--- src/rtl/race_controller.sv ---
// Reaction-race controller: 3-2-1 countdown, then player key presses race a PC pacer.
// Optional player-key debouncer enabled by defining RACE_KEY_DEBOUNCE_EN.
module race_controller #(
    parameter int unsigned CD_DIV     = 50000000,
    parameter int unsigned PC_DIV     = 25000000,
    parameter int unsigned DEB_CYCLES = 500000
) (
    input  logic       clk,
    input  logic       resetn,
    input  logic       start_key,
    input  logic       player_key,
    input  logic       player_ended,
    input  logic       pc_ended,
    output logic       player_dec,
    output logic       pc_dec,
    output logic       score_clr_n,
    output logic [1:0] countdown,
    output logic       racing,
    output logic [1:0] winner
);

    localparam int unsigned CdW = (CD_DIV > 1) ? $clog2(CD_DIV) : 1;
    localparam int unsigned PcW = (PC_DIV > 1) ? $clog2(PC_DIV) : 1;
    localparam logic [CdW-1:0] CdMax = CdW'(CD_DIV - 1);
    localparam logic [PcW-1:0] PcMax = PcW'(PC_DIV - 1);

    typedef enum logic [1:0] {StIdle, StCount, StRace, StDone} state_e;

    state_e           state_q;
    logic [CdW-1:0]   cd_cnt_q;
    logic [PcW-1:0]   pc_cnt_q;
    logic [1:0]       start_sync_q;
    logic [1:0]       player_sync_q;
    logic             start_prev_q;
    logic             player_prev_q;
    logic             player_level;
    logic             start_pulse;
    logic             player_pulse;

    always_ff @(posedge clk or negedge resetn) begin
        if (!resetn) begin
            start_sync_q  <= '0;
            player_sync_q <= '0;
            start_prev_q  <= 1'b0;
            player_prev_q <= 1'b0;
        end else begin
            start_sync_q  <= {start_sync_q[0], start_key};
            player_sync_q <= {player_sync_q[0], player_key};
            start_prev_q  <= start_sync_q[1];
            player_prev_q <= player_level;
        end
    end

`ifdef RACE_KEY_DEBOUNCE_EN
    localparam int unsigned DbW = (DEB_CYCLES > 1) ? $clog2(DEB_CYCLES) : 1;
    localparam logic [DbW-1:0] DbMax = DbW'(DEB_CYCLES - 1);

    logic [DbW-1:0] deb_cnt_q;
    logic           deb_level_q;

    // Counts consecutive cycles the synced key disagrees with the debounced level.
    always_ff @(posedge clk or negedge resetn) begin
        if (!resetn) begin
            deb_cnt_q   <= '0;
            deb_level_q <= 1'b0;
        end else if (player_sync_q[1] == deb_level_q) begin
            deb_cnt_q <= '0;
        end else if (deb_cnt_q == DbMax) begin
            deb_cnt_q   <= '0;
            deb_level_q <= player_sync_q[1];
        end else begin
            deb_cnt_q <= deb_cnt_q + DbW'(1);
        end
    end

    assign player_level = deb_level_q;
`else
    assign player_level = player_sync_q[1];
`endif

    assign start_pulse  = start_sync_q[1] & ~start_prev_q;
    assign player_pulse = player_level & ~player_prev_q;
    assign racing       = (state_q == StRace);

    always_ff @(posedge clk or negedge resetn) begin
        if (!resetn) begin
            state_q     <= StIdle;
            countdown   <= 2'd0;
            winner      <= 2'b00;
            player_dec  <= 1'b0;
            pc_dec      <= 1'b0;
            score_clr_n <= 1'b0;
            cd_cnt_q    <= '0;
            pc_cnt_q    <= '0;
        end else begin
            player_dec <= 1'b0;
            pc_dec     <= 1'b0;
            unique case (state_q)
                StIdle: begin
                    if (start_pulse) begin
                        state_q   <= StCount;
                        countdown <= 2'd3;
                        cd_cnt_q  <= '0;
                    end
                end
                StCount: begin
                    if (cd_cnt_q == CdMax) begin
                        cd_cnt_q  <= '0;
                        countdown <= countdown - 2'd1;
                        // Countdown hits 0 on the same edge the race begins.
                        if (countdown == 2'd1) begin
                            state_q     <= StRace;
                            score_clr_n <= 1'b1;
                            pc_cnt_q    <= '0;
                        end
                    end else begin
                        cd_cnt_q <= cd_cnt_q + CdW'(1);
                    end
                end
                StRace: begin
                    if (player_ended || pc_ended) begin
                        state_q <= StDone;
                        winner  <= {pc_ended, player_ended};
                    end else begin
                        player_dec <= player_pulse;
                        if (pc_cnt_q == PcMax) begin
                            pc_cnt_q <= '0;
                            pc_dec   <= 1'b1;
                        end else begin
                            pc_cnt_q <= pc_cnt_q + PcW'(1);
                        end
                    end
                end
                StDone: begin
                    if (start_pulse) begin
                        state_q     <= StCount;
                        countdown   <= 2'd3;
                        winner      <= 2'b00;
                        score_clr_n <= 1'b0;
                        cd_cnt_q    <= '0;
                    end
                end
            endcase
        end
    end

endmodule

--- config.mk ---
export PLATFORM = ihp-sg13g2
export DESIGN_NAME = race_controller
export DESIGN_NICKNAME = d
export VERILOG_FILES = /design/src/rtl/race_controller.sv
export SDC_FILE = /design/constraint.sdc
export NUM_CORES = 1
export LEC_CHECK = 0
export BUFFER_PORTS_ARGS = -buffer_cell sg13g2_buf_2
export CORE_ASPECT_RATIO = 2
export CORE_MARGIN = 24
export CORE_UTILIZATION = 40
export CTS_CLUSTER_DIAMETER = 60
export DETAILED_ROUTE_END_ITERATION = 10
export SYNTH_ARGS = -nofsm -noshare
export SYNTH_HDL_FRONTEND = slang
export SYNTH_SLANG_ARGS = --single-unit
export TNS_END_PERCENT = 10
--- constraint.sdc ---
create_clock -name clk -period 2.4 [get_ports clk]
set_clock_uncertainty 0.1 [all_clocks]
set_input_delay 0.6 -clock clk [delete_from_list [all_inputs] [get_ports clk]]
set_output_delay 0.6 -clock clk [all_outputs]
set_load 0.01 [all_outputs]
Yosys cells after proc, flatten, opt, wreduce, memory -nomap -nowiden
Cells that the tools add are included.

Register bits: 66. Input port bits: 6. Output and inout bits: 8. Word-level logic and storage cells: 72.

Eq/ne operators: 12. Reduce and logical (&&, ||, !) cells: 13. $add $sub $neg: 3. Bitwise operators: 4. Multiplexer cells: 28.

Operators by type and width (number): $mux W25 (4); $mux W26 (2); $pmux W26 S2 (1); $pmux W25 S2 (1); $add A26 B1 Y26 const B (1); $eq A26 B26 Y1 const B (1); $add A25 B1 Y25 const B (1); $eq A25 B25 Y1 const B (1); $mux W2 (8); $reduce_and A4 Y1 (3); $mux W1 (8); $ne A2 B2 Y1 const B (4); $pmux W2 S2 (2); $reduce_bool A2 Y1 (4); $pmux W2 S3 (1); $reduce_and A3 Y1 (2); $eq A2 B1 Y1 const B (2); $eq A2 B2 Y1 const B (2); $ne A2 B1 Y1 const B (2); $and A1 B1 Y1 (2); $logic_not A2 Y1 (1); $not A1 Y1 (2); $pmux W1 S2 (1); $reduce_and A2 Y1 (1); other kinds (3) (3).

Logic depth before layout (Yosys ltp)
Gate-level depths: netlist (run 1).

Depth in word-level cells: 4. Mapped depth: 9. Mapped depth without buffers: 5.

Worst setup path after synthesis (run 1)
OpenSTA, ideal clock, no wires.

Path kind: in2reg. Start point: in player_ended. End point: reg pc_cnt_q[15]. Stages: 8. Arrival: 1.432 ns. Path buffers: 3. Setup time: 0.120 ns. Data required time: 2.180 ns. Setup slack: 0.748 ns. Path through: or2_1 buf_1 or2_1 buf_1 buf_1 nor4_1 xnor2_1 nor2_1.

Cells in the longest elaborated chain, start to end: 3.

Ends and longest elaborated chain: start: declaration (line 12) `input logic player_ended,`; $logic_or A1 B1 Y1 (line 121) `if (player_ended || pc_ended) begin`; $ne A2 B2 Y1 (no line); $reduce_and A4 Y1 (no line); end signal: assignment (line 130) `pc_cnt_q <= pc_cnt_q + PcW'(1);`; end: declaration (line 31) `logic [PcW-1:0] pc_cnt_q;`.

No other way between the ends. A chain may end at the register's enable or synchronous reset.

Worst setup path after layout (run 1)
Start point: reg state_q[1]. End point: out racing.

Cells in the longest elaborated chain, start to end: 1.

Ends and longest elaborated chain: start: declaration (line 29) `state_e state_q;`; start signal: assignment (line 87) `state_q <= StIdle;`; start signal: assignment (line 101) `state_q <= StCount;`; start signal: assignment (line 112) `state_q <= StRace;`; $eq A2 B2 Y1 (line 83) `assign racing = (state_q == StRace);`; end: declaration (line 18) `output logic racing,`.

No other way between the ends.

==> impl_metrics.py, run 1 <==
metrics = {
    "timing": {
        "tns_ps": 0,
        "relSlewSlack_pct": 84.61,
        "worst_slew_pin_slew_ps": 386.0,
        "setup_viol": 0,
        "drv_slew": 0,
        "setup_ws_ps": 633.4,
        "fin_crit_ps": 1767,
        "hold_viol": 0,
        "fmax_ghz": 0.5661,
        "drv_fanout": 1,
        "rsz0062_at_grt": "false",
        "fin_crit_sh_pct": 73.61,
    },
    "synth": {
        "syn-mean-instance-area_um2": 15.56,
        "synth_area_um2": 7174,
        "synth_nets": 467,
        "yosysSeqAreaShare_pct": 45.07,
        "synth-seq-cells": 66,
        "synthCells": 461,
        "ys_types": 33,
        "yosysWarnings": 1,
    },
    "job": {
        "drv_cap": 0,
    },
    "run_status": {
        "status": "finished with violations",
        "violations": "fanout limit",
    },
    "grt": {
        "grt_pass1_vias": 3383,
        "grt_max_degree": 17,
        "globalRouteOverflowTotal": 0,
        "antenna_found_initial": 0,
        "grt_pass1_wl_um": 22380,
        "grtUsageTotal_pct": 6.081,
    },
    "layout": {
        "fin_cells": 493,
        "most-common-layout-cells": "66 x dfrbpq_1, 49 x nand3_1, 36 x inv_1",
        "drive_above_1_share_pct": 7.302,
        "post-route-util_pct": 45.21,
        "post-route-cell-area_um2": 7918,
        "num_antenna_cells": 0,
        "final_common_cell": "dfrbpq_1",
        "syn_to_final_growth_pct": 10.37,
        "final_nets": 487,
        "fillers": 1060,
    },
    "placement": {
        "place_worst_setup_slack_ps": 563.7,
        "dpl.cell_count": 462,
        "dp_hpwl_um": 10910,
        "gp_congestion": 0.4446,
        "place_area_um2": 7092,
        "io_buffers": 13,
    },
    "clock_network": {
        "cts.path.max_buffers": 2,
        "cts_resized": 0,
        "cts_setup_buffers": 0,
        "h-tree-depth": 4,
        "holdBufCountCts": 0,
        "clk_latency_ps": 300,
        "clk_pin_slew_ps": 30,
        "cts_sinks": 66,
        "cts_made_buffers": 17,
        "cts_root_buffer": "buf_8",
        "cts_tree": "built",
    },
    "worst_setup_path": {
        "worstPathRequired_ps": 1700,
        "cp-end-kind": "output port",
        "crit_path_max_fanout": 7,
        "start_kind": "flip-flop",
        "crit_chain": "nand2b_1 -> inv_1 -> buf_2",
        "crit_buf_inv": 2,
        "worst-endpoint-arrival_ps": 1070,
        "cp_slowest_cell": "dfrbpq_1",
        "path_class": "reg2out",
        "critPathTopFamily": "buffers and inverters",
        "cpPeakStageDelay_ps": 250,
    },
    "drt": {
        "route.metal3.wl_um": 4419,
        "via_count": 3586,
        "wl_per_cell_um": 28.66,
        "wl_metal2_um": 8632,
        "drc": 0,
        "firstDrtPassIters": 5,
        "ant_nets": 0,
        "wl_metal4_um": 1080,
        "top_layer_used": "Metal4",
        "vias_per_cell": 7.274,
        "drt-total-wl_um": 14130,
        "drt_iter0_drc": 336,
    },
    "power": {
        "irDropWorstVdd_uv": 3794,
        "power_density_nw_per_um2": 398.5,
        "p_leak_nw": 639.9,
    },
    "floorplan": {
        "taps": 0,
        "start_util_pct": 40.96,
        "die_area_um2": 33880,
        "row_count": 49,
        "core-area_um2": 17510,
        "io_pins": 14,
        "die_height_um": 237.4,
        "die_w_um": 142.7,
    },
    "min_path": {
        "hold_path_class": "reg2reg",
    },
}
==> metal layers <==
metal / GRT usage (%) / vias up
Metal1: - / 1764
Metal2: 18.45 / 1681
Metal3: 6.538 / 141
Metal4: 0.8206 / 0
Metal5: 0 / -
==> where the power goes <==
part / switching [W] / total, W / internal (W)
combinational: 0.0000601 / 0.000103 / 0.0000424
sequential: 0.0000555 / 0.00162 / 0.00157
clock: 0.000417 / 0.00143 / 0.00101
==> Yosys cell counts (all sizes together) <==
master,instances,share of area [%]
dfrbpq,66,45
nand3,49,6.2
buf,43,5.9
o21ai,34,4.3
nand2,30,3.0
nor2,28,2.8
nor3,25,3.4
nand4,24,3.6
inv,22,1.7
a21oi,19,2.4
and2,15,1.9
mux2,13,3.3
nor4,13,2.3
and4,12,2.4
and3,9,1.6
nor2b,8,1.1
or4,8,1.6
a22oi,7,1.1
or3,7,1.2
nand3b,6,1.1
a221oi,5,1.0
xnor2,5,1.0
a21o,4,0.71
or2,4,0.51
nand2b,3,0.38
xor2,2,0.40
==> final cells by class <==
type	instances	area, um^2	share of cell area (%)
clock buffer	17	749.3	9.464
clock inverter	14	76.20	0.9624
inverter	22	119.8	1.512
multi-input combinational	330	3395	42.87
sequential	66	3233	40.83
timing repair buffer	44	344.7	4.354
==> registers in the layout, indices dropped and copies added (netlist names) <==
register / cells
start_sync_q: 2
pc_cnt_q: 25
state_q: 2
score_clr_n: 1
start_prev_q: 1
winner: 2
player_dec: 1
cd_cnt_q: 26
player_sync_q: 2
countdown: 2
player_prev_q: 1
pc_dec: 1
==> per-stage QoR <==
step	hold slack, ps	power [W]
floorplan	83.58	0.001694
global placement	84.66	0.001730
detailed placement	84.22	0.001736
CTS	92.00	0.003175
global route	93.90	0.003252
finish	91.49	0.003155
==> final timing paths <==
kind                            cells after the start       startpoint              end  slack (ps)
worst min-delay path                                0  start_sync_q[0]  start_sync_q[1]          90
worst max register to register                      5      cd_cnt_q[1]     cd_cnt_q[21]         690
max in group asynchronous                           3           resetn     pc_cnt_q[18]        1200
min in group asynchronous                           1           resetn     cd_cnt_q[25]         460
worst min register to register                      0  start_sync_q[0]  start_sync_q[1]          90
worst max-delay path                                3       state_q[1]           racing         630
==> cell families (layout without fill, tap and decap cells) <==
logic type      after synthesis  in the layout  synth area share (%)
buf+inv                      65             97                 7.613
simple gates                241            241                 33.13
compound gates               69             69                 9.481
mux                          13             13                 3.288
flops                        66             66                 45.07
xor+xnor                      7              7                 1.416
No activity file was read; power rests on OpenSTA's default activity.
==> inputs of run 2 (changes only) <==
clock period = 1.8 ns   (was 2.4 ns; I/O delays follow)
==> run 2 against run 1 <==
Compared with the run above:
- the run still ends with fanout limit unresolved
- register-to-register slack got worse by 520 ps
- via count decreased by 0.14%
- final area grew 1.1%
- highest routed layer is now Metal5
- sequential power is 33% higher
- combinational power up 45%
- routed wire length rose by 1.1%
- worst setup slack worse by 490 ps
- non-clock buffer count up 8
- clock power grew 32%
- clock-buffer cell count unchanged
- worst hold slack improved by 0.96 ps
- sequential cell count unchanged
==> impl_metrics.py, run 2 (synthesis gave the netlist of run 1 again) <==
metrics = {
    "worst_setup_path": {
        "rr_startpoint": "cd_cnt_q[0]",
        "path_class": "reg2out",
        "startpoint": "state_q[0]",
        "reg2reg_to": "pc_cnt_q[23]",
        "worstSetupEndpoint": "racing",
        "rrSetupSlack_ps": 170,
        "reg2regPathDepth": 6,
        "crit_path_max_fanout": 8,
        "start_kind": "flip-flop",
        "cp-end-kind": "output port",
        "worstPathRequired_ps": 1250,
        "worst-endpoint-arrival_ps": 1110,
    },
    "drt": {
        "drt_iter0_drc": 242,
        "drc": 0,
        "route.metal3.wl_um": 4562,
        "ant_nets": 0,
        "wl_per_cell_um": 28.52,
        "vias_per_cell": 7.148,
        "via_count": 3581,
        "wl_metal4_um": 1060,
        "firstDrtPassIters": 4,
        "wl_metal2_um": 8648,
        "drt-total-wl_um": 14290,
    },
    "timing": {
        "hold_viol": 0,
        "relSlewSlack_pct": 86.77,
        "rsz0062_at_grt": "false",
        "drv_slew": 0,
        "tns_ps": 0,
        "drv_fanout": 1,
        "worst_slew_pin_slew_ps": 331.8,
        "fin_crit_sh_pct": 92.05,
        "setup_viol": 0,
        "fin_crit_ps": 1657,
        "fmax_ghz": 0.6035,
    },
    "clock_network": {
        "h-tree-depth": 4,
        "cts_root_buffer": "buf_8",
        "cts_resized": 0,
        "cts_sinks": 66,
        "cts_setup_buffers": 0,
        "cts_made_buffers": 17,
        "cts_tree": "built",
        "clk_latency_ps": 290,
        "holdBufCountCts": 0,
        "clk_pin_slew_ps": 30,
        "cts.path.max_buffers": 2,
    },
    "floorplan": {
        "taps": 0,
        "die_height_um": 237.4,
        "row_count": 49,
        "core-area_um2": 17510,
        "io_pins": 14,
        "die_area_um2": 33880,
        "start_util_pct": 40.96,
        "die_w_um": 142.7,
    },
    "layout": {
        "num_antenna_cells": 0,
        "largest_reg_flops": 26,
        "final_common_cell": "dfrbpq_1",
        "reg_top3": "cd_cnt_q (26), pc_cnt_q (25)",
        "drive_above_1_share_pct": 8.383,
        "fillers": 1075,
        "syn_to_final_growth_pct": 11.56,
        "most-common-layout-cells": "66 x dfrbpq_1, 49 x nand3_1, 36 x inv_1",
        "seqCellArea_um2": 3233,
        "final_nets": 495,
        "multiInputGateArea_um2": 3395,
        "largest_register": "cd_cnt_q",
        "fin_cells": 501,
    },
    "run_status": {
        "status": "finished with violations",
        "violations": "fanout limit",
    },
    "placement": {
        "gp_congestion": 0.4428,
        "io_buffers": 13,
        "dp_hpwl_um": 11070,
        "dpl.cell_count": 470,
    },
    "power": {
        "switching_share_pct": 16.70,
        "irDropWorstVdd_uv": 5724,
        "pwr-share-comb_pct": 3.6,
        "p_int_w": 0.003499,
        "p_leak_nw": 630.9,
        "power_frac_seq_pct": 51.4,
        "switchingPower_w": 0.0007015,
        "power_density_nw_per_um2": 524.9,
        "p_clk_share_pct": 45.0,
    },
    "grt": {
        "antenna_found_initial": 0,
        "grt_pass1_vias": 3353,
        "grt_max_degree": 17,
        "globalRouteOverflowTotal": 0,
        "grtUsageTotal_pct": 6.102,
        "grt_pass1_wl_um": 22580,
    },
    "job": {
        "drv_cap": 0,
    },
    "min_path": {
        "hold_path_class": "reg2reg",
    },
}
run 2: cell types whose count changed in the layout (fill, tap and decap cells not counted), sizes merged:
cell | before | now
buf | 61 | 69
run 2: layout make-up:
type                       instances  area share [%]
multi-input combinational        330           42.42
inverter                          22           1.496
clock inverter                    14          0.9522
sequential                        66           40.40
timing repair buffer              52           5.373
clock buffer                      17           9.363
run 2: how the worst min path moves through the flow:
stage	to	cells past startpoint	startpoint	slack, ps
floorplan	player_sync_q[1]	0	player_sync_q[0]	80
global placement	start_sync_q[1]	0	start_sync_q[0]	90
detailed placement	start_sync_q[1]	0	start_sync_q[0]	90
CTS	start_sync_q[1]	0	start_sync_q[0]	90
global route	player_sync_q[1]	0	player_sync_q[0]	100
finish	start_sync_q[1]	0	start_sync_q[0]	90
run 2: metal layers:
metal / global-route usage, % / share of wire, % / vias to the layer above
Metal4: 0.1094 / 7.4 / 2
Metal1: - / - / 1784
Metal3: 6.762 / 32 / 140
Metal2: 18.97 / 61 / 1655
Metal5: 0 / 0.12 / -
run 2: critical path, stage by stage, from the launching register on:
cell	delay, ps
dfrbpq_1	240
nand2b_1	240
inv_1	200
buf_2	140
run 2: power by group through the flow:
stage               registers, W  logic, W  clock network [W]
finish                   0.00216  0.000149            0.00189
global route             0.00217  0.000166            0.00200
CTS                      0.00216  0.000150            0.00193
detailed placement       0.00218  0.000148                  0
global placement         0.00217  0.000138                  0
floorplan                0.00215  0.000113                  0
run 2: through the flow:
step | setup slack (ps) | hold slack [ps] | power [W] | cell area, um^2 | utilization [%]
floorplan | 298.3 | 83.58 | 0.002259 | 7174 | -
CTS | 114.7 | 94.04 | 0.004237 | 8003 | 45.70
global route | 13.93 | 97.63 | 0.004334 | 8003 | 45.70
detailed placement | 186.1 | 86.21 | 0.002325 | 7178 | 40.98
finish | 143.1 | 92.45 | 0.004201 | 8003 | 45.70
global placement | 219.4 | 85.72 | 0.002308 | 7178 | 40.98
==> inputs of run 3 (changes only) <==
CELL_PAD_IN_SITES_DETAIL_PLACEMENT = 1   (was unset)
CELL_PAD_IN_SITES_GLOBAL_PLACEMENT = 1   (was unset)
PLACE_DENSITY_LB_ADDON = 0.15   (was unset)
==> run 3 against run 2 <==
Compared with the run above:
- the run still ends with fanout limit unresolved
- cell count rose by 1.8%
- routed wire length rose by 11%
- die area did not move
- sequential cell count did not move
- clock power barely moved
- combinational power barely moved
- via count fell by 0.14%
- non-clock buffer count rose by 9
- power rose by 0.27%
- critical endpoint unchanged
- largest cell class unchanged
- largest power group unchanged
- highest routed layer is now Metal4
==> impl_metrics.py, run 3 (synthesis gave the netlist of run 1 again) <==
metrics = {
    "timing": {
        "hold_viol": 0,
        "drv_slew": 0,
        "fin_crit_sh_pct": 89.85,
        "rsz0062_at_grt": "false",
        "fin_crit_ps": 1617,
        "drv_fanout": 1,
        "relSlewSlack_pct": 84.29,
        "worst_slew_pin_slew_ps": 393.9,
        "fmax_ghz": 0.6183,
        "setup_viol": 0,
        "tns_ps": 0,
    },
    "layout": {
        "largest_reg_flops": 26,
        "largest_register": "cd_cnt_q",
        "syn_to_final_growth_pct": 12.65,
        "multiInputGateArea_um2": 3395,
        "most-common-layout-cells": "66 x dfrbpq_1, 49 x nand3_1, 39 x buf_1",
        "seqCellArea_um2": 3233,
        "final_nets": 504,
        "final_common_cell": "dfrbpq_1",
        "num_antenna_cells": 0,
        "fillers": 1223,
        "post-route-cell-area_um2": 8081,
        "reg_top3": "cd_cnt_q (26), pc_cnt_q (25)",
        "drive_above_1_share_pct": 8.627,
    },
    "floorplan": {
        "die_height_um": 237.4,
        "taps": 0,
        "row_count": 49,
        "start_util_pct": 40.96,
        "core-area_um2": 17510,
        "io_pins": 14,
        "die_w_um": 142.7,
        "die_area_um2": 33880,
    },
    "clock_network": {
        "cts_made_buffers": 17,
        "clk_latency_ps": 300,
        "h-tree-depth": 4,
        "clk_pin_slew_ps": 30,
        "cts_sinks": 66,
        "cts_root_buffer": "buf_8",
        "cts.path.max_buffers": 2,
        "cts_tree": "built",
    },
    "worst_setup_path": {
        "reg2reg_to": "pc_cnt_q[9]",
        "rr_startpoint": "cd_cnt_q[8]",
        "crit_path_max_fanout": 7,
        "path_class": "reg2out",
        "worstPathRequired_ps": 1250,
        "cp-end-kind": "output port",
        "rrSetupSlack_ps": 210,
        "start_kind": "flip-flop",
        "worst-endpoint-arrival_ps": 1070,
        "reg2regPathDepth": 6,
    },
    "min_path": {
        "holdPathEnd": "start_sync_q[1]",
        "holdPathStages": 0,
        "hold_path_class": "reg2reg",
        "worstHoldStart": "start_sync_q[0]",
    },
    "placement": {
        "dp_hpwl_um": 12620,
        "gp_congestion": 0.4546,
        "io_buffers": 13,
        "place_area_um2": 7247,
    },
    "grt": {
        "grtUsageTotal_pct": 6.898,
        "grt_pass1_wl_um": 25070,
        "metal2_usage_pct": 21.65,
        "grt_max_degree": 17,
        "grtUsagemetal4_pct": 0.2051,
        "busiest_layer": "Metal2",
        "grt_pass1_vias": 3590,
        "use_metal3_pct": 7.421,
        "globalRouteOverflowTotal": 0,
        "antenna_found_initial": 0,
    },
    "drt": {
        "drc": 0,
        "wl_per_cell_um": 31.08,
        "drt_iter0_drc": 215,
        "drt-total-wl_um": 15850,
        "firstDrtPassIters": 4,
        "vias_per_cell": 7.012,
        "ant_nets": 0,
        "via_count": 3576,
    },
    "power": {
        "irDropWorstVdd_uv": 7041,
        "power_density_nw_per_um2": 521.2,
        "p_leak_nw": 585.7,
        "report.power.total_w": 0.004212,
    },
    "job": {
        "drv_cap": 0,
    },
    "run_status": {
        "violations": "fanout limit",
        "status": "finished with violations",
    },
}
==> run 3: cell count changes in the layout (fill, tap and decap cells not counted) <==
cell	previous run	this run
buf_2	17	19
buf_4	3	2
buf_8	1	2
buf_1	32	39
==> run 3: how the worst max path moves through the flow <==
stage / from / end / slack [ps]
6_report: state_q[1] / racing / 180
5_1_grt: state_q[1] / racing / 30
3_3_place_gp: player_ended / pc_cnt_q[10] / 190
4_1_cts: state_q[1] / racing / 80
2_1_floorplan: player_ended / pc_cnt_q[15] / 300
3_5_place_dp: player_ended / pc_cnt_q[10] / 170
==> run 3: final cells by class <==
type	instances	share of cell area, %
multi-input cells	330	42.01
flip-flops and latches	66	40.01
clock buffers	17	9.273
repair buffers	61	6.286
inverters	22	1.482
clock inverters	14	0.9430
==> run 3: layer usage <==
metal | wire, um | share of wire, % | up-vias
Metal1 | - | - | 1798
Metal2 | 9702 | 61 | 1652
Metal3 | 5041 | 32 | 126
Metal4 | 1105 | 7.0 | 0
Metal5 | 0 | 0 | -
==> run 3: where the power goes <==
part | internal, W | switching, W
Sequential | 0.00209 | 0.0000726
Combinational | 0.0000596 | 0.0000858
Clock | 0.00135 | 0.000553
==> run 3: worst max-delay path: stages (launching register included) <==
cell,delay (ps)
dfrbpq_1,240
buf_2,150
nand2b_1,80
inv_1,50
buf_1,130
buf_2,120
==> run 3: per-stage QoR <==
stage	hold WS, ps	worst slack (ps)	std cells	util, %
floorplan	83.58	298.3	461	-
global placement	86.58	187.6	478	41.38
finish	93.44	182.8	510	46.14
CTS	93.73	84.77	510	46.13
global route	80.57	31.10	510	46.14
detailed placement	85.86	165.9	478	41.38
==> run 3: repair_timing <==
item | in CTS | in global routing
setup buffers | 1 | 0
gates resized for setup | 0 | 1
cloned | 0 | 0
endpoints found under the hold margin | 0 | 0
hold buffers | 0 | 0
setup endpoints to repair | 1 | 2
